Note: the PDK is modified. The flow below ran on ASAP7 with modified .lib files, in which the cells' delays, pin capacitances and power were randomly rescaled. The results are therefore not those of the original ASAP7. The other PDK files (.lef, .gds, wire RC) are unchanged.

===== config.mk =====
export PLATFORM = asap7
export DESIGN_NAME = barrel_shifter_pipe
export DESIGN_NICKNAME = d
export VERILOG_FILES = /design/src/rtl/barrel_shifter_pipe.sv
export SDC_FILE = /design/constraint.sdc
export NUM_CORES = 1
export LEC_CHECK = 0
export ABC_AREA = 1
export BUFFER_PORTS_ARGS = -buffer_cell BUFx2_ASAP7_75t_R
export CAP_MARGIN = 5
export CORE_ASPECT_RATIO = 2
export CORE_UTILIZATION = 60
export CORNER = WC
export CTS_CLUSTER_DIAMETER = 30
export DETAILED_ROUTE_END_ITERATION = 16
export GPL_TIMING_DRIVEN = 0
export PLACE_DENSITY = 0.82
export REMOVE_ABC_BUFFERS = 1
export SYNTH_ARGS = -nofsm -noshare
export SYNTH_HDL_FRONTEND = slang
export SYNTH_SLANG_ARGS = --single-unit
export WC_NLDM_LIB_FILES = /design/modified/asap7sc7p5t_AO_RVT_SS_nldm_211120.lib /design/modified/asap7sc7p5t_INVBUF_RVT_SS_nldm_220122.lib /design/modified/asap7sc7p5t_OA_RVT_SS_nldm_211120.lib /design/modified/asap7sc7p5t_SIMPLE_RVT_SS_nldm_211120.lib /design/modified/asap7sc7p5t_SEQ_RVT_SS_nldm_220123.lib

===== constraint.sdc =====
# times in ps, capacitances in fF
create_clock -name clk -period 569 [get_ports clk]
set_clock_uncertainty 20 [all_clocks]
set_input_delay 85.35 -clock clk [delete_from_list [all_inputs] [get_ports clk]]
set_output_delay 85.35 -clock clk [all_outputs]
set_load 0.5 [all_outputs]

===== src/rtl/barrel_shifter_pipe.sv =====
// -----------------------------------------------------------------------------
// barrel_shifter_pipe
//
// Pipelined barrel shifter with four shift modes and valid/ready handshakes on
// both sides. An input capture register latches the accepted request. It is
// followed by SHW = log2(WIDTH) shift stages. Stage k shifts by 2^k when bit k
// of the carried amount is set, and registers its result. A new request can be
// accepted every clock, and a result appears SHW cycles after acceptance when
// the pipeline is not stalled.
//
// The pipeline uses a global stall. When the output holds a result that the
// consumer is not taking, every stage holds, and bubbles are not squeezed out.
//
// Parameters
//   WIDTH      data width; must be a power of two and at least 2
//   SHW        log2(WIDTH), shift-amount width and shift-stage count (derived)
//
// Ports
//   clk        rising-edge clock
//   rst_n      asynchronous active-low reset
//   in_valid   request present on in_data / in_amt / in_mode
//   in_ready   block accepts a request this cycle (= pipeline advance)
//   in_data    operand
//   in_amt     shift amount, 0..WIDTH-1
//   in_mode    00 LSR, 01 LSL, 10 ASR, 11 ROR
//   out_valid  result present on out_data / out_zero
//   out_ready  consumer accepts the result this cycle
//   out_data   shifted result
//   out_zero   high when out_data is all zeros
// -----------------------------------------------------------------------------
module barrel_shifter_pipe #(
    parameter  int WIDTH = 8,
    localparam int SHW   = $clog2(WIDTH)
) (
    input  logic             clk,
    input  logic             rst_n,
    input  logic             in_valid,
    output logic             in_ready,
    input  logic [WIDTH-1:0] in_data,
    input  logic [SHW-1:0]   in_amt,
    input  logic [1:0]       in_mode,
    output logic             out_valid,
    input  logic             out_ready,
    output logic [WIDTH-1:0] out_data,
    output logic             out_zero
);

    localparam logic [1:0] MODE_LSR = 2'b00;
    localparam logic [1:0] MODE_LSL = 2'b01;
    localparam logic [1:0] MODE_ASR = 2'b10;
    localparam logic [1:0] MODE_ROR = 2'b11;

    // Shift by exactly 2^k in the requested mode. Because k < SHW, the shift
    // distance is always less than WIDTH, so the complementary shifts used for
    // the fill and the rotate are always in range.
    function automatic logic [WIDTH-1:0] shift_pow2(
        input logic [WIDTH-1:0] d,
        input logic [1:0]       mode,
        input logic             sign,
        input int               k
    );
        int               sh;
        logic [WIDTH-1:0] fill;
        sh   = 1 << k;
        fill = {WIDTH{sign}} << (WIDTH - sh);
        case (mode)
            MODE_LSR: shift_pow2 = d >> sh;
            MODE_LSL: shift_pow2 = d << sh;
            MODE_ASR: shift_pow2 = (d >> sh) | fill;
            MODE_ROR: shift_pow2 = (d >> sh) | (d << (WIDTH - sh));
            default:  shift_pow2 = d;
        endcase
    endfunction

    // Index 0 is the capture register. Index k+1 holds the output of shift
    // stage k, so index SHW drives the block outputs. The amount, mode and sign
    // are needed only as inputs to the shift stages, so their arrays stop at
    // SHW-1.
    logic             vld_p  [SHW+1];
    logic [WIDTH-1:0] data_p [SHW+1];
    logic [SHW-1:0]   amt_p  [SHW];
    logic [1:0]       mode_p [SHW];
    logic             sign_p [SHW];
    logic             zero_p;

    logic [WIDTH-1:0] shifted [SHW];
    logic             zero_next;
    logic             advance;

    assign out_valid = vld_p[SHW];
    assign out_data  = data_p[SHW];
    assign out_zero  = zero_p;

    // A single stall signal for the whole pipeline. in_ready therefore depends
    // combinationally on out_ready, but never on any in_* signal.
    assign advance   = ~out_valid | out_ready;
    assign in_ready  = advance;

    // Combinational shift for each stage. Each stage examines only its own
    // amount bit.
    always_comb begin
        for (int k = 0; k < SHW; k++) begin
            shifted[k] = amt_p[k][k] ? shift_pow2(data_p[k], mode_p[k], sign_p[k], k)
                                     : data_p[k];
        end
        zero_next = (shifted[SHW-1] == '0);
    end

    always_ff @(posedge clk or negedge rst_n) begin
        if (!rst_n) begin
            for (int k = 0; k <= SHW; k++) begin
                vld_p[k]  <= 1'b0;
                data_p[k] <= '0;
            end
            for (int k = 0; k < SHW; k++) begin
                amt_p[k]  <= '0;
                mode_p[k] <= '0;
                sign_p[k] <= 1'b0;
            end
            zero_p <= 1'b0;
        end else if (advance) begin
            // ---- capture: latch the accepted request and its sign bit ----
            // When advance is 1, in_ready is also 1, so in_valid alone marks a transfer.
            vld_p[0]  <= in_valid;
            data_p[0] <= in_data;
            amt_p[0]  <= in_amt;
            mode_p[0] <= in_mode;
            sign_p[0] <= in_data[WIDTH-1];
            // ---- shift stages: stage k result into register k+1 ----
            for (int k = 0; k < SHW; k++) begin
                vld_p[k+1]  <= vld_p[k];
                data_p[k+1] <= shifted[k];
            end
            for (int k = 1; k < SHW; k++) begin
                amt_p[k]  <= amt_p[k-1];
                mode_p[k] <= mode_p[k-1];
                sign_p[k] <= sign_p[k-1];
            end
            // ---- output: zero flag registered with the final data ----
            zero_p <= zero_next;
        end
    end

endmodule


===== asap7_excerpts/config.mk =====
# Some lines of asap7/config.mk
# The design's config.mk overrides what is set with ?=.
export DONT_USE_CELLS          = *x1p*_ASAP7* *xp*_ASAP7*
export DONT_USE_CELLS          += SDF* ICG*
export PLACE_DENSITY ?= 0.60
export MIN_ROUTING_LAYER       ?= M2
export MIN_CLK_ROUTING_LAYER   ?= M4
export MAX_ROUTING_LAYER       ?= M7

===== asap7_excerpts/tech.lef =====
# Some lines of asap7/lef/asap7_tech_1x_201209.lef
LAYER M2
  TYPE ROUTING ;
  DIRECTION HORIZONTAL ;
  WIDTH 0.018 ;
  PITCH 0.045 0.036 ;
END M2
LAYER M3
  TYPE ROUTING ;
  DIRECTION VERTICAL ;
  PITCH 0.036 ;
  WIDTH 0.018 ;
END M3
LAYER M4
  TYPE ROUTING ;
  DIRECTION HORIZONTAL ;
  PITCH 0.048 ;
  WIDTH 0.024 ;
END M4
LAYER M5
  TYPE ROUTING ;
  DIRECTION VERTICAL ;
  PITCH 0.048 ;
  WIDTH 0.024 ;
END M5
LAYER M6
  TYPE ROUTING ;
  DIRECTION HORIZONTAL ;
  PITCH 0.064 ;
  WIDTH 0.032 ;
END M6
LAYER M7
  TYPE ROUTING ;
  DIRECTION VERTICAL ;
  PITCH 0.064 ;
  WIDTH 0.032 ;
  TYPE ROUTING ;
  DIRECTION VERTICAL ;
END M7
# Some lines of asap7/lef/asap7sc7p5t_28_R_1x_220121a.lef
SITE asap7sc7p5t
  CLASS CORE ;
  SIZE 0.054 BY 0.270 ;
END asap7sc7p5t

===== asap7_excerpts/setRC.tcl =====
# Some lines of asap7/setRC.tcl
# Resistance in kohm and capacitance in fF, per um of wire. Final timing uses extracted values instead.
set_layer_rc -layer M2 -resistance 4.62311E-02 -capacitance 1.84542E-01
set_layer_rc -layer M3 -resistance 3.63251E-02 -capacitance 1.53955E-01
set_layer_rc -layer M4 -resistance 2.03083E-02 -capacitance 1.89434E-01
set_layer_rc -layer M5 -resistance 1.93005E-02 -capacitance 1.71593E-01
set_layer_rc -layer M6 -resistance 1.18619E-02 -capacitance 1.76146E-01
set_layer_rc -layer M7 -resistance 1.25311E-02 -capacitance 1.47030E-01
set_wire_rc -signal -resistance 3.23151E-02 -capacitance 1.73323E-01
set_wire_rc -clock -resistance 5.13971E-02 -capacitance 1.44549E-01

===== asap7_excerpts/modified/cells.lib =====
/* modified .lib (not the original values) */
/* Excerpt of the modified library that the flow read. Cells: for some kinds of gate, the type with
   the most total area after synthesis of the first run. Some cells of the worst setup path after
   layout of the first run are included. Delay tables are given for some arcs of that path, cut to
   the rows and columns near its slews and loads. Further tables are examples, with their first few
   index points only. All files have the units and conditions of the first. Other cells, attributes
   and tables are omitted. */
/* /design/modified/asap7sc7p5t_AO_RVT_SS_nldm_211120.lib (modified) */
library (asap7sc7p5t_AO_RVT_SS_nldm_211120) {
  delay_model : table_lookup;
  capacitive_load_unit (1,ff);
  leakage_power_unit : "1pW";
  time_unit : "1ps";
  voltage_unit : "1V";
  nom_voltage : 0.63;
  lu_table_template (delay_template_7x7_x1) {
    variable_1 : input_net_transition;
    variable_2 : total_output_net_capacitance;
  }
  power_lut_template (power_template_7x7_x1) {
    variable_1 : input_transition_time;
    variable_2 : total_output_net_capacitance;
  }
  cell (AO21x1_ASAP7_75t_R) {
    area : 0.08748;
    leakage_power () {
      value : 925.431;
    }
    pin (Y) {
      direction : output;
      function : "(A1 * A2) + (B)";
      timing () {
        related_pin : "A1";
        timing_sense : positive_unate;
        timing_type : combinational;
        cell_rise (delay_template_7x7_x1) {
          index_1 ("5, 10");
          index_2 ("0.72, 1.44");
          values ( \
            "23.3039, 28.2628", \
            "24.4964, 29.4583" \
          );
        }
      }
      internal_power () {
        related_pin : "B";
        when : "(!A1 * !A2)";
        rise_power (power_template_7x7_x1) {
          index_1 ("5, 10, 20");
          index_2 ("0.72, 1.44, 2.88");
          values ( \
            "0.0817417, 0.0844232, 0.0864725", \
            "0.0793739, 0.0821592, 0.0844022", \
            "0.0750205, 0.0774849, 0.0802754" \
          );
        }
      }
    }
    pin (A1) {
      direction : input;
      capacitance : 0.535086;
      rise_capacitance : 0.535086;
      fall_capacitance : 0.527342;
    }
    pin (A2) {
      direction : input;
      capacitance : 0.549382;
      rise_capacitance : 0.549135;
      fall_capacitance : 0.549382;
    }
    pin (B) {
      direction : input;
      capacitance : 0.550307;
      rise_capacitance : 0.546355;
      fall_capacitance : 0.550307;
    }
  }
}
/* /design/modified/asap7sc7p5t_INVBUF_RVT_SS_nldm_220122.lib (modified) */
library (asap7sc7p5t_INVBUF_RVT_SS_nldm_211120) {
  lu_table_template (delay_template_7x7_x1) {
    variable_1 : input_net_transition;
    variable_2 : total_output_net_capacitance;
  }
  cell (BUFx2_ASAP7_75t_R) {
    area : 0.0729;
    leakage_power () {
      value : 1376.71;
    }
    pin (Y) {
      direction : output;
      function : "A";
      timing () {
        related_pin : "A";
        timing_sense : positive_unate;
        timing_type : combinational;
        cell_fall (delay_template_7x7_x1) {
          index_1 ("40, 80");
          index_2 ("1.44, 2.88, 5.76");
          values ( \
            "43.5882, 48.6636, 57.2406", \
            "55.6838, 61.0956, 70.0026" \
          );
        }
      }
    }
    pin (A) {
      direction : input;
      capacitance : 0.53689;
      rise_capacitance : 0.53689;
      fall_capacitance : 0.536757;
    }
  }
  cell (BUFx6f_ASAP7_75t_R) {
    area : 0.1458;
    pin (Y) {
      direction : output;
      function : "A";
      timing () {
        related_pin : "A";
        timing_sense : positive_unate;
        timing_type : combinational;
        cell_rise (delay_template_7x7_x1) {
          index_1 ("20, 40");
          index_2 ("5.76, 11.52, 23.04");
          values ( \
            "32.5327, 39.796, 53.6424", \
            "39.6886, 47.0566, 60.8932" \
          );
        }
      }
    }
    pin (A) {
      direction : input;
      capacitance : 1.18639;
      rise_capacitance : 1.18639;
      fall_capacitance : 1.1851;
    }
  }
  cell (INVx1_ASAP7_75t_R) {
    area : 0.04374;
    leakage_power () {
      value : 537.44;
    }
    pin (Y) {
      direction : output;
      function : "!A";
    }
    pin (A) {
      direction : input;
      capacitance : 0.590341;
      rise_capacitance : 0.590341;
      fall_capacitance : 0.589674;
    }
  }
  cell (INVx6_ASAP7_75t_R) {
    area : 0.11664;
    pin (Y) {
      direction : output;
      function : "!A";
      timing () {
        related_pin : "A";
        timing_sense : negative_unate;
        timing_type : combinational;
        cell_fall (delay_template_7x7_x1) {
          index_1 ("40, 80");
          index_2 ("11.52, 23.04, 46.08");
          values ( \
            "42.5375, 59.1967, 89.1842", \
            "58.1948, 80.8942, 114.471" \
          );
        }
      }
    }
    pin (A) {
      direction : input;
      capacitance : 3.29655;
      rise_capacitance : 3.29655;
      fall_capacitance : 3.29269;
    }
  }
}
/* /design/modified/asap7sc7p5t_OA_RVT_SS_nldm_211120.lib (modified) */
library (asap7sc7p5t_OA_RVT_SS_nldm_211120) {
  lu_table_template (delay_template_7x7_x1) {
    variable_1 : input_net_transition;
    variable_2 : total_output_net_capacitance;
  }
  cell (OA21x2_ASAP7_75t_R) {
    area : 0.10206;
    leakage_power () {
      value : 1397.58;
    }
    pin (Y) {
      direction : output;
      function : "(A1 * B) + (A2 * B)";
      timing () {
        related_pin : "A1";
        timing_sense : positive_unate;
        timing_type : combinational;
        cell_rise (delay_template_7x7_x1) {
          index_1 ("5, 10");
          index_2 ("1.44, 2.88, 5.76");
          values ( \
            "43.7861, 52.1993, 66.8836", \
            "46.0062, 54.431, 69.12" \
          );
        }
      }
    }
    pin (A1) {
      direction : input;
      capacitance : 0.610476;
      rise_capacitance : 0.604914;
      fall_capacitance : 0.610476;
    }
    pin (A2) {
      direction : input;
      capacitance : 0.64608;
      rise_capacitance : 0.64608;
      fall_capacitance : 0.645153;
    }
    pin (B) {
      direction : input;
      capacitance : 0.632614;
      rise_capacitance : 0.632614;
      fall_capacitance : 0.625401;
    }
  }
}
/* /design/modified/asap7sc7p5t_SIMPLE_RVT_SS_nldm_211120.lib (modified) */
library (asap7sc7p5t_SIMPLE_RVT_SS_nldm_211120) {
  lu_table_template (delay_template_7x7_x1) {
    variable_1 : input_net_transition;
    variable_2 : total_output_net_capacitance;
  }
  power_lut_template (power_template_7x7_x1) {
    variable_1 : input_transition_time;
    variable_2 : total_output_net_capacitance;
  }
  cell (AND2x2_ASAP7_75t_R) {
    area : 0.08748;
    leakage_power () {
      value : 1287.32;
    }
    pin (Y) {
      direction : output;
      function : "(A * B)";
      timing () {
        related_pin : "A";
        timing_sense : positive_unate;
        timing_type : combinational;
        cell_rise (delay_template_7x7_x1) {
          index_1 ("5, 10");
          index_2 ("1.44, 2.88, 5.76");
          values ( \
            "48.1637, 57.8211, 74.8306", \
            "50.5908, 60.2434, 77.2648" \
          );
        }
      }
    }
    pin (A) {
      direction : input;
      capacitance : 0.456446;
      rise_capacitance : 0.456446;
      fall_capacitance : 0.445897;
    }
    pin (B) {
      direction : input;
      capacitance : 0.500196;
      rise_capacitance : 0.499686;
      fall_capacitance : 0.500196;
    }
  }
  cell (NAND2x1_ASAP7_75t_R) {
    area : 0.08748;
    leakage_power () {
      value : 856.716;
    }
    pin (Y) {
      direction : output;
      function : "(!A) + (!B)";
      timing () {
        related_pin : "A";
        timing_sense : negative_unate;
        timing_type : combinational;
        cell_rise (delay_template_7x7_x1) {
          index_1 ("5, 10, 20");
          index_2 ("0.72, 1.44, 2.88");
          values ( \
            "14.3414, 18.8888, 27.7922", \
            "15.9167, 20.5032, 29.4434", \
            "19.3061, 23.8648, 32.8053" \
          );
        }
      }
    }
    pin (A) {
      direction : input;
      capacitance : 1.01739;
      rise_capacitance : 1.01739;
      fall_capacitance : 0.981662;
    }
    pin (B) {
      direction : input;
      capacitance : 1.01689;
      rise_capacitance : 1.01679;
      fall_capacitance : 1.01689;
    }
  }
  cell (NOR2x1_ASAP7_75t_R) {
    area : 0.08748;
    leakage_power () {
      value : 784.467;
    }
    pin (Y) {
      direction : output;
      function : "(!A * !B)";
      internal_power () {
        related_pin : "B";
        rise_power (power_template_7x7_x1) {
          index_1 ("5, 10, 20");
          index_2 ("0.72, 1.44, 2.88");
          values ( \
            "0.146832, 0.148969, 0.150142", \
            "0.142895, 0.145458, 0.147602", \
            "0.139719, 0.141804, 0.145006" \
          );
        }
      }
    }
    pin (A) {
      direction : input;
      capacitance : 0.752164;
      rise_capacitance : 0.730474;
      fall_capacitance : 0.752164;
    }
    pin (B) {
      direction : input;
      capacitance : 0.764523;
      rise_capacitance : 0.764523;
      fall_capacitance : 0.763145;
    }
  }
  cell (NOR2x2_ASAP7_75t_R) {
    area : 0.1458;
    pin (Y) {
      direction : output;
      function : "(!A * !B)";
      timing () {
        related_pin : "B";
        timing_sense : negative_unate;
        timing_type : combinational;
        cell_rise (delay_template_7x7_x1) {
          index_1 ("40, 80, 160");
          index_2 ("1.44, 2.88, 5.76");
          values ( \
            "25.3061, 33.0337, 45.3168", \
            "31.3069, 41.7031, 58.2024", \
            "37.8981, 52.0475, 74.2237" \
          );
        }
      }
    }
    pin (A) {
      direction : input;
      capacitance : 1.4481;
      rise_capacitance : 1.40683;
      fall_capacitance : 1.4481;
    }
    pin (B) {
      direction : input;
      capacitance : 1.54178;
      rise_capacitance : 1.54178;
      fall_capacitance : 1.53976;
    }
  }
  cell (OR3x1_ASAP7_75t_R) {
    area : 0.08748;
    leakage_power () {
      value : 612.887;
    }
    pin (Y) {
      direction : output;
      function : "(A) + (B) + (C)";
      timing () {
        related_pin : "A";
        timing_sense : positive_unate;
        timing_type : combinational;
        cell_rise (delay_template_7x7_x1) {
          index_1 ("5, 10");
          index_2 ("0.72, 1.44, 2.88");
          values ( \
            "26.9511, 33.7788, 46.8621", \
            "29.3944, 36.2557, 49.4005" \
          );
        }
      }
    }
    pin (A) {
      direction : input;
      capacitance : 0.483278;
      rise_capacitance : 0.483278;
      fall_capacitance : 0.482626;
    }
    pin (B) {
      direction : input;
      capacitance : 0.449595;
      rise_capacitance : 0.443792;
      fall_capacitance : 0.449595;
    }
    pin (C) {
      direction : input;
      capacitance : 0.450053;
      rise_capacitance : 0.442191;
      fall_capacitance : 0.450053;
    }
  }
  cell (TIEHIx1_ASAP7_75t_R) {
    area : 0.04374;
    leakage_power () {
      value : 0.519119;
    }
    pin (H) {
      direction : output;
      function : "1";
    }
  }
}
/* /design/modified/asap7sc7p5t_SEQ_RVT_SS_nldm_220123.lib (modified) */
library (asap7sc7p5t_SEQ_RVT_SS_nldm_220123) {
  lu_table_template (delay_template_7x7) {
    variable_1 : input_net_transition;
    variable_2 : total_output_net_capacitance;
  }
  power_lut_template (passive_power_template_7x1) {
    variable_1 : input_transition_time;
  }
  cell (DFFASRHQNx1_ASAP7_75t_R) {
    area : 0.37908;
    leakage_power () {
      value : 2242.46;
    }
    pin (QN) {
      direction : output;
      function : "IQN";
      timing () {
        related_pin : "CLK";
        timing_sense : non_unate;
        timing_type : rising_edge;
        cell_fall (delay_template_7x7) {
          index_1 ("40, 80, 160");
          index_2 ("1.44, 2.88");
          values ( \
            "114.39, 130.309", \
            "126.768, 142.688", \
            "144.313, 160.227" \
          );
        }
      }
    }
    pin (CLK) {
      direction : input;
      capacitance : 0.403603;
      rise_capacitance : 0.403603;
      fall_capacitance : 0.403058;
      internal_power () {
        when : "(!D * !RESETN * !SETN * !QN)";
        rise_power (passive_power_template_7x1) {
          index_1 ("5, 10");
          values ( \
            "0.161324, 0.160129" \
          );
        }
      }
    }
    pin (D) {
      direction : input;
      capacitance : 0.490864;
      rise_capacitance : 0.490864;
      fall_capacitance : 0.485174;
    }
    pin (RESETN) {
      direction : input;
      capacitance : 0.654743;
      rise_capacitance : 0.654743;
      fall_capacitance : 0.651991;
    }
    pin (SETN) {
      direction : input;
      capacitance : 0.954561;
      rise_capacitance : 0.954561;
      fall_capacitance : 0.954087;
    }
    ff (IQN,IQNN) {
      clear : "!SETN";
      clocked_on : "CLK";
      next_state : "!D";
      preset : "!RESETN";
    }
  }
}

(results with the modified .lib)
Use of the excerpt's cells after synthesis of the first run
{"cell": "DFFASRHQNx1", "n": 51, "area_um2": 19.333}
{"cell": "AO21x1", "n": 57, "area_um2": 4.986}
{"cell": "NOR2x1", "n": 45, "area_um2": 3.937}
{"cell": "NAND2x1", "n": 24, "area_um2": 2.100}
{"cell": "INVx1", "n": 33, "area_um2": 1.443}
{"cell": "OA21x2", "n": 14, "area_um2": 1.429}
{"cell": "BUFx2", "n": 18, "area_um2": 1.312}
{"cell": "OR3x1", "n": 7, "area_um2": 0.612}
{"cell": "NOR2x2", "n": 1, "area_um2": 0.146}
{"cell": "AND2x2", "n": 1, "area_um2": 0.087}
{"cell": "TIEHIx1", "n": 1, "area_um2": 0.044}
{"cell": "types not in the excerpt (9)", "n": 44, "area_um2": 5.409}
{"cell": "total", "n": 296, "area_um2": 40.839}

Worst setup path after layout of the first run, arc by arc
Loads are pin plus wire capacitance. Wire resistance can move a delay away from a plain table lookup.
{"block": "layout_path_start", "kind": "register -> output", "launch_clk_at_ps": 90.9}
{"cell": "DFFASRHQNx1", "arc": "CLK -> QN", "edges": "rise -> fall", "input_wire_delay_ps": 0.0, "input_slew_ps": 40.2, "load_cap_fF": 2.25, "cell_delay_ps": 123.3, "out_arrival_ps": 214.2}
{"cell": "NOR2x2", "arc": "B -> Y", "edges": "fall -> rise", "input_wire_delay_ps": 0.2, "input_slew_ps": 60.8, "load_cap_fF": 1.84, "cell_delay_ps": 30.9, "out_arrival_ps": 245.4}
{"cell": "BUFx6f", "arc": "A -> Y", "edges": "rise -> rise", "input_wire_delay_ps": 0.1, "input_slew_ps": 39.7, "load_cap_fF": 12.25, "cell_delay_ps": 46.8, "out_arrival_ps": 292.3}
{"cell": "INVx6", "arc": "A -> Y", "edges": "rise -> fall", "input_wire_delay_ps": 2.3, "input_slew_ps": 41.0, "load_cap_fF": 20.71, "cell_delay_ps": 54.1, "out_arrival_ps": 348.7}
{"cell": "BUFx2", "arc": "A -> Y", "edges": "fall -> fall", "input_wire_delay_ps": 4.6, "input_slew_ps": 76.0, "load_cap_fF": 0.64, "cell_delay_ps": 51.5, "out_arrival_ps": 404.8}
{"block": "layout_path_end", "arrival_ps": 404.9, "required_time_ps": 463.6, "setup_slack_ps": 58.8}

(results with the modified .lib)
==> impl_metrics.tcl, run 1 <==
set metrics [dict create \
    worst-setup-path-type "reg -> out" \
    pre_cts_ws_ps -4.44 \
    slowest_delay_ps 123 \
    synth_cell_types 20 \
    async_flop_share_pct 100 \
    crit_path_top_delay_cell "DFFASRHQNx1" \
    hold_class "in -> async" \
    portBuffers 27 \
    htree_levels 2 \
    yosys_most_used_dff "DFFASRHQNx1" \
    critPathMaxFanout 22 \
    placed_cells_incl_taps 441 \
    timing.final.hold_violations 0 \
    finalCriticalPeriod_ps 510 \
    dpl.hpwl_um 520 \
    cts.repair.resized 0 \
    first_pass_iters 4 \
    status "completed" \
    nFillCells 350 \
    wl_um 682 \
    routed-via-count 2631 \
    core_um2 65.5 \
    yosys.area.top_type "DFFASRHQNx1" \
    rsz0062_at_grt "false" \
    worst_slew_pin_slew_ps 286 \
    root_buffer "BUFx4" \
    crit_path_start_kind "register" \
    cts.path.max_buffers 2 \
    place_congestion 0.501 \
    drcViolationCount 0 \
    r2r_cells 4 \
    num_io_pins 28 \
    netlist_top_cells_area "DFFASRHQNx1 47%, AO21x1 12%, NOR2x1 9.6%" \
    seqCellArea_um2 19.3 \
    endpoint "in_ready" \
    start_util_pct 62.3 \
    cellPowerDensity_nw_per_um2 7970 \
    seq_power_share_pct 35.4 \
    grt_overflow 0 \
    antenna_left 0 \
    row_count 42 \
    swShare_pct 44.6 \
    final-setup-viol-count 0 \
    critical_path.reg2reg.startpoint "amt_p[4]" \
    end_kind "output port" \
    crit_chain "NOR2x2, BUFx6f, INVx6, BUFx2" \
    drt_iter0_drc 25 \
    synth_common_cells "57 x AO21x1, 51 x DFFASRHQNx1, 45 x NOR2x1" \
    r2r-end "data_p[14]" \
    die_w_um 7.83 \
    required_ps 464 \
    comb_power_share_pct 53.4 \
    grt_usage_pct 8.55 \
    grt_max_degree 31 \
    grt_pass1_vias 2558 \
    worst_slack_ps 58.8 \
    drv_slew 0 \
    wl_per_cell_um 1.46 \
    final_nets 399 \
    die_height_um 13.7 \
    p_clk_share_pct 11.1 \
    grt_pass1_wl_um 1140 \
    yosysMostFrequentCell "AO21x1" \
    ys_ff_latch 51 \
    postSynthAreaPerCell_um2 0.138 \
    cap_violations 0 \
    ys_seq_area_share_pct 47.3 \
    p_int_mw 0.218 \
    clkSinkCount 51 \
    final_cells 467 \
    mappedNetlistArea_um2 40.8 \
    vias_per_cell 5.63 \
    fin_crit_sh_pct 89.7 \
    numCtsBuffers 5 \
    cts_tree "built" \
    postSynthCellCount 296 \
    dieArea_um2 107 \
    clkLatencyLatePin_ps 92 \
    r2r_slack_ps 64 \
    peakVddDrop_mv 6.18 \
    multi_input_area_um2 17.9 \
    clk_pin_slew_worst_paths_ps 43 \
    antenna_cells 0 \
    fmax_mhz 1960 \
    p_leak_nw 260 \
    yosysWarnings 1 \
    synth_top_area_share_pct 47.3 \
    p_sw_mw 0.175 \
    layout-drive-gt1-share_pct 21.7 \
    crit_start "out_valid" \
    relSlewSlack_pct 10.5 \
    arrival_ps 405 \
    syn_to_final_growth_pct 20.8 \
]
## sequential cells by signal, indices dropped and copies added, names as in the netlist
register   count
amt_p          6
data_p        23
mode_p         6
out_data       8
out_valid      1
out_zero       1
sign_p         3
vld_p          3
## how the worst min path moves through the flow
stage / start / to / cells after the start
after floorplan: rst_n / amt_p[2] / 0
after detailed placement: rst_n / out_data[1] / 1
after CTS: rst_n / out_data[2] / 3
after global routing: rst_n / out_data[2] / 3
final: rst_n / out_data[2] / 3
after global placement: data_p[22] / data_p[22] / 1
## through the flow
| stage | hold slack, ps | power [mW] | instance area [um2] | utilization (%) | setup TNS, ps |
|---|---|---|---|---|---|
| after CTS | 7.85 | 0.394 | 49.3 | 75.3 | 0 |
| after detailed placement | 71.3 | 0.350 | 47.1 | 71.9 | -4.44 |
| after global routing | 5.93 | 0.410 | 49.3 | 75.3 | 0 |
| after floorplan | 33.7 | 0.313 | 41.4 | - | -5248 |
| after global placement | 71.2 | 0.344 | 45.8 | 69.9 | -9206 |
| final | 9.07 | 0.393 | 49.3 | 75.3 | 0 |
## cell families after synthesis
logic type	Yosys count	synth area share [%]
AO/OA/AOI/OAI	100	25.2
buffers and inverters	61	8.60
other	1	0.107
flip-flops	51	47.3
AND/OR/NAND/NOR	83	18.7
## final cells by class
cell class | instances | area share [%]
sequential | 51 | 39.2
tap | 84 | 4.96
tie | 51 | 4.52
multi-input combinational | 183 | 36.4
timing repair buffer | 51 | 9.22
clock buffer | 8 | 1.89
inverter | 39 | 3.84
## per-layer routing
layer,up-vias,global-route usage (%),wire length (um)
M4,21,2.23,37
M7,-,0,0
M1,1073,-,-
M3,86,21.2,427
M6,0,0,0
M5,0,3.39,23
M2,1451,14.0,193
## cells in the final DEF, fill, tap and decap left out, drive strengths merged
| cell type | Yosys | routed |
|---|---|---|
| NOR2 | 46 | 46 |
| DFFASRHQN | 51 | 51 |
| BUF | 22 | 59 |
| NAND2 | 26 | 26 |
| OAI21 | 6 | 6 |
| AO21 | 57 | 57 |
| AOI22 | 17 | 17 |
| INV | 39 | 39 |
| AOI21 | 6 | 6 |
| NAND3 | 3 | 3 |
| TIEHI | 1 | 51 |
| AND2 | 1 | 1 |
| OR3 | 7 | 7 |
| OA21 | 14 | 14 |
## timing repair
item / 4_1_cts / 5_1_grt
hold endpoints to repair: 28 / 0
setup buffers: 2 / 0
hold buffers: 16 / 0
endpoints found under the setup margin: 2 / 0
## power by group through the flow
stage               Combinational (mW)  Clock (mW)  Sequential, mW
finish                           0.210      0.0437           0.139
global route                     0.222      0.0463           0.142
CTS                              0.210      0.0442           0.139
detailed placement               0.204           0           0.146
global placement                 0.199           0           0.145
floorplan                        0.173           0           0.140
## worst max-delay path: cells and delay by family, from the launching register on
kind | cells | cell delay, ps
DFF | 1 | 123
and+or+nand+nor | 1 | 31
buffers and inverters | 3 | 152
Power figures use the tool's default switching activity.
==> inputs of run 2 (changes only) <==
--- a/config.mk
+++ b/config.mk
@@ -15,7 +15,9 @@
 export DETAILED_ROUTE_END_ITERATION = 16
 export GPL_TIMING_DRIVEN = 0
 export PLACE_DENSITY = 0.82
+export RECOVER_POWER = 25
 export REMOVE_ABC_BUFFERS = 1
+export SKIP_CTS_REPAIR_TIMING = 1
 export SYNTH_ARGS = -nofsm -noshare
 export SYNTH_HDL_FRONTEND = slang
 export SYNTH_SLANG_ARGS = --single-unit
(results with the modified .lib)
==> run 2 against run 1 <==
Net effect:
- setup slack gained 1.2 ps
- wire length shrank 0.29%
- sequential power is essentially flat
- worst hold slack gained 13 ps
- first-iteration DRC count grew 48%
- via count grew 0.30%
- combinational power is essentially flat
- die area is the same
- critical path depth is the same
- critical path type unchanged
- largest cell class unchanged
==> impl_metrics.tcl, run 2 (synthesis results as in run 1) <==
set metrics [dict create \
    status "completed" \
    relSlewSlack_pct 10.6 \
    finalCriticalPeriod_ps 509 \
    clkSinkCount 51 \
    final_util_pct 75.1 \
    r2r-end "data_p[14]" \
    drcViolationCount 0 \
    largest_register_ffs 23 \
    fmax_mhz 1960 \
    worst_slew_pin_slew_ps 286 \
    first_pass_iters 3 \
    layout-drive-gt1-share_pct 21.7 \
    antenna_cells 0 \
    clkLatencyLatePin_ps 92 \
    gr-usage-m2_pct 13.5 \
    pre_cts_ws_ps -4.44 \
    critPathMaxFanout 22 \
    numCtsBuffers 5 \
    clk_pin_slew_worst_paths_ps 42 \
    core_um2 65.5 \
    r2r_cells 4 \
    wl_um 680 \
    required_ps 464 \
    dieArea_um2 107 \
    syn_to_final_growth_pct 20.5 \
    cts.path.max_buffers 2 \
    worst_slack_ps 60.0 \
    peakVddDrop_mv 6.37 \
    htree_levels 2 \
    dpl.hpwl_um 520 \
    cts_tree "built" \
    cap_violations 0 \
    routed-via-count 2639 \
    die_w_um 7.83 \
    drt_iter0_drc 37 \
    final_nets 399 \
    use_m3_pct 20.6 \
    row_count 42 \
    fin_crit_sh_pct 89.5 \
    timing.final.hold_violations 0 \
    portBuffers 27 \
    final_common_cell "AO21x1" \
    cellPowerDensity_nw_per_um2 7980 \
    grt_pass1_vias 2490 \
    whs_ps 22.2 \
    busiest_layer "M3" \
    largest_register "data_p" \
    hold_class "in -> async" \
    start_util_pct 62.3 \
    place_congestion 0.501 \
    root_buffer "BUFx4" \
    critical_path.reg2reg.startpoint "amt_p[4]" \
    placed_area_um2 47.1 \
    finalInstanceArea_um2 49.2 \
    r2r_slack_ps 64 \
    rsz0062_at_grt "false" \
    final-setup-viol-count 0 \
    drv_slew 0 \
    antenna_left 0 \
    vias_per_cell 5.65 \
    worst-setup-path-type "reg -> out" \
    die_height_um 13.7 \
    tns_ps 0 \
    m4_usage_pct 2.39 \
    crit_path_start_kind "register" \
    final_cell_mix "57 x AO21x1, 51 x DFFASRHQNx1, 51 x TIEHIx1" \
    end_kind "output port" \
    num_io_pins 28 \
    grt_max_degree 31 \
    wl_per_cell_um 1.46 \
    grt_usage_pct 8.31 \
    p_leak_nw 257 \
    arrival_ps 404 \
    grt_pass1_wl_um 1110 \
    grt_overflow 0 \
]
run 2: how the worst max path moves through the flow:
stage              start         end  slack, ps  cells after the start
6_report       out_valid    in_ready         60                      4
3_5_place_dp    amt_p[2]    out_zero         -4                      6
2_1_floorplan  out_valid  data_p[10]       -191                      4
5_1_grt        out_valid    in_ready         42                      4
3_3_place_gp   out_valid  data_p[18]       -309                      4
4_1_cts         amt_p[2]    out_zero         -9                      6
run 2: worst max-delay path: stages, from the launching register on:
cell and delay [ps]:
DFFASRHQNx1 123, NOR2x2 31, BUFx6f 46, INVx6 54, BUFx2 52
run 2: layer usage:
| metal | routed length, um | vias to the layer above | share of wire, % |
|---|---|---|---|
| M1 | - | 1073 | - |
| M2 | 194 | 1467 | 29 |
| M3 | 428 | 81 | 63 |
| M4 | 34 | 18 | 5.0 |
| M5 | 22 | 0 | 3.2 |
| M6 | 0 | 0 | 0 |
| M7 | 0 | - | 0 |
run 2: through the flow:
stage               total power, mW  cells
finish                        0.392    467
global route                  0.410    467
CTS                           0.393    449
detailed placement            0.350    441
global placement              0.344    435
floorplan                     0.313    324
run 2: report_power, final:
| part | leakage, nW | switching (mW) | internal (mW) | total (mW) |
|---|---|---|---|---|
| combinational | 178 | 0.114 | 0.0952 | 0.210 |
| sequential | 68.3 | 0.0372 | 0.102 | 0.139 |
| clock | 11.5 | 0.0235 | 0.0200 | 0.0435 |
run 2: area by class of cell:
| class | count | area (um2) |
|---|---|---|
| fill | 355 | 16.3 |
| sequential | 51 | 19.3 |
| timing repair buffer | 51 | 4.40 |
| clock buffer | 8 | 0.933 |
| tie | 51 | 2.23 |
| multi-input combinational | 183 | 17.9 |
| tap | 84 | 2.45 |
| inverter | 39 | 1.90 |
==> inputs of run 3 (changes only) <==
--- a/config.mk
+++ b/config.mk
@@ -5,16 +5,16 @@
 export SDC_FILE = /design/constraint.sdc
 export NUM_CORES = 1
 export LEC_CHECK = 0
-export ABC_AREA = 1
+export ABC_AREA = 0
 export BUFFER_PORTS_ARGS = -buffer_cell BUFx2_ASAP7_75t_R
 export CAP_MARGIN = 5
 export CORE_ASPECT_RATIO = 2
-export CORE_UTILIZATION = 60
+export CORE_UTILIZATION = 59
 export CORNER = WC
 export CTS_CLUSTER_DIAMETER = 30
 export DETAILED_ROUTE_END_ITERATION = 16
 export GPL_TIMING_DRIVEN = 0
-export PLACE_DENSITY = 0.82
+export PLACE_DENSITY = 0.81
 export RECOVER_POWER = 25
 export REMOVE_ABC_BUFFERS = 1
 export SKIP_CTS_REPAIR_TIMING = 1
(results with the modified .lib)
==> run 3 against run 2 <==
Net effect:
- maximum frequency decreased by 7.0%
- via count down 1.4%
- non-clock buffer count rose by 6
- global-route usage hardly changed
- critical endpoint unchanged
- area after synthesis shrank 4.1%
- clock power down 3%
- largest power group unchanged
- highest routed layer unchanged
- register-to-register slack lost 23 ps
- design area shrank 3.1%
==> impl_metrics.tcl, run 3 <==
set metrics [dict create \
    final_cell_mix "52 x BUFx2, 51 x DFFASRHQNx1, 51 x TIEHIx1" \
    ys_ff_latch 51 \
    clkSinkCount 51 \
    drv_slew 0 \
    fmax_mhz 1830 \
    ys_seq_area_share_pct 49.3 \
    largest_register "data_p" \
    grt_usage_pct 8.34 \
    antenna_cells 0 \
    multi_input_area_um2 16.4 \
    grt_pass1_wl_um 1100 \
    end_kind "output port" \
    place_congestion 0.525 \
    nFillCells 340 \
    yosys.area.top_type "DFFASRHQNx1" \
    antenna_left 0 \
    relSlewSlack_pct 18.9 \
    numCtsBuffers 5 \
    die_height_um 13.5 \
    cap_violations 0 \
    seqCellArea_um2 19.3 \
    layout-drive-gt1-share_pct 32.7 \
    async_flop_share_pct 100 \
    synth_top_area_share_pct 49.3 \
    dieArea_um2 105 \
    worst-setup-path-type "reg -> out" \
    syn_to_final_growth_pct 21.7 \
    first_pass_iters 4 \
    yosys_most_used_dff "DFFASRHQNx1" \
    peakVddDrop_mv 4.66 \
    whs_ps 21.0 \
    synth_common_cells "51 x DFFASRHQNx1, 33 x AO21x1, 31 x INVx1" \
    row_count 42 \
    final-setup-viol-count 0 \
    p_leak_nw 246 \
    grt_pass1_vias 2518 \
    wl_per_cell_um 1.48 \
    portBuffers 27 \
    clk_pin_slew_worst_paths_ps 44 \
    netlist_top_cells_area "DFFASRHQNx1 49%, AO21x1 7.4%, AOI21x1 6.3%" \
    cellPowerDensity_nw_per_um2 7740 \
    finalCriticalPeriod_ps 548 \
    root_buffer "BUFx4" \
    routed-via-count 2603 \
    timing.final.hold_violations 0 \
    critPathMaxFanout 30 \
    post-layout-total-power_mw 0.369 \
    cts_tree "built" \
    rsz0062_at_grt "false" \
    worst_slew_pin_slew_ps 260 \
    final_util_pct 73.4 \
    crit_path_start_kind "register" \
    synth_cell_types 27 \
    num_io_pins 28 \
    yosysMostFrequentCell "DFFASRHQNx1" \
    mappedNetlistArea_um2 39.2 \
    tns_ps 0 \
    yosysWarnings 1 \
    arrival_ps 442 \
    wl_um 664 \
    fin_crit_sh_pct 96.2 \
    drcViolationCount 0 \
    postSynthAreaPerCell_um2 0.143 \
    dpl.hpwl_um 511 \
    status "completed" \
    grt_max_degree 31 \
    final_nets 380 \
    core_um2 64.9 \
    htree_levels 2 \
    grt_overflow 0 \
    die_w_um 7.76 \
    clkLatencyLatePin_ps 93 \
    required_ps 464 \
    vias_per_cell 5.81 \
    drt_iter0_drc 74 \
    finalInstanceArea_um2 47.7 \
    hold_class "in -> reg" \
    start_util_pct 60.4 \
    largest_register_ffs 23 \
    final_common_cell "BUFx2" \
    postSynthCellCount 274 \
    cts.path.max_buffers 2 \
    placed_area_um2 45.3 \
]
-- run 3: report_power, final --
part           switching, mW  total (mW)  internal [mW]
logic                 0.0832       0.177         0.0941
registers             0.0463       0.149          0.103
clock network         0.0246      0.0424         0.0178
-- run 3: path summary, 6_finish.rpt --
kind | from | to | depth (start not counted) | slack, ps
setup / recovery | out_valid | in_ready | 5 | 21
hold / removal | in_amt[2] | amt_p[8] | 3 | 21
setup reg to reg | amt_p[4] | data_p[15] | 4 | 42
hold reg to reg | vld_p[1] | out_valid | 1 | 64
max in group asynchronous | rst_n | data_p[13] | 3 | 421
min in group asynchronous | rst_n | out_data[7] | 3 | 36
-- run 3: cell families (layout without fill, tap and decap cells) --
family | after synthesis | after routing | synth area share [%]
AND/OR/NAND/NOR | 66 | 66 | 14.8
other | 1 | 51 | 0.112
buffers and inverters | 59 | 99 | 8.86
AO/OA/AOI/OAI | 97 | 97 | 26.9
flip-flops | 51 | 51 | 49.3
-- run 3: area by class of cell --
type                    instances  share of cell area [%]
repair buffers                 57                    9.76
clock buffers                   7                    1.65
inverters                      34                    3.64
clock inverters                 1                   0.184
multi-input cells             163                    34.4
flip-flops and latches         51                    40.6
tie cells                      51                    4.68
well taps                      84                    5.14
-- run 3: critical path: stages, from the launching register on --
cell and delay (ps):
DFFASRHQNx1 139, NOR2x2 40, BUFx6f 56, INVx11 25
BUFx12f 39, BUFx2 40
-- run 3: metal layers --
metal / track usage [%] / routed length [um] / vias to the layer above
M2: 12.4 / 177 / 1426
M5: 2.74 / 17 / 0
M7: 0 / 0 / -
M6: 0 / 0 / 0
M1: - / - / 1040
M4: 2.47 / 40 / 20
M3: 21.9 / 428 / 117
-- run 3: per-stage QoR --
step	worst slack, ps	cells
2_1_floorplan	-875	299
6_report	21.5	448
4_1_cts	-169	426
5_1_grt	4.96	448
3_5_place_dp	-87.0	418
3_3_place_gp	-1178	410
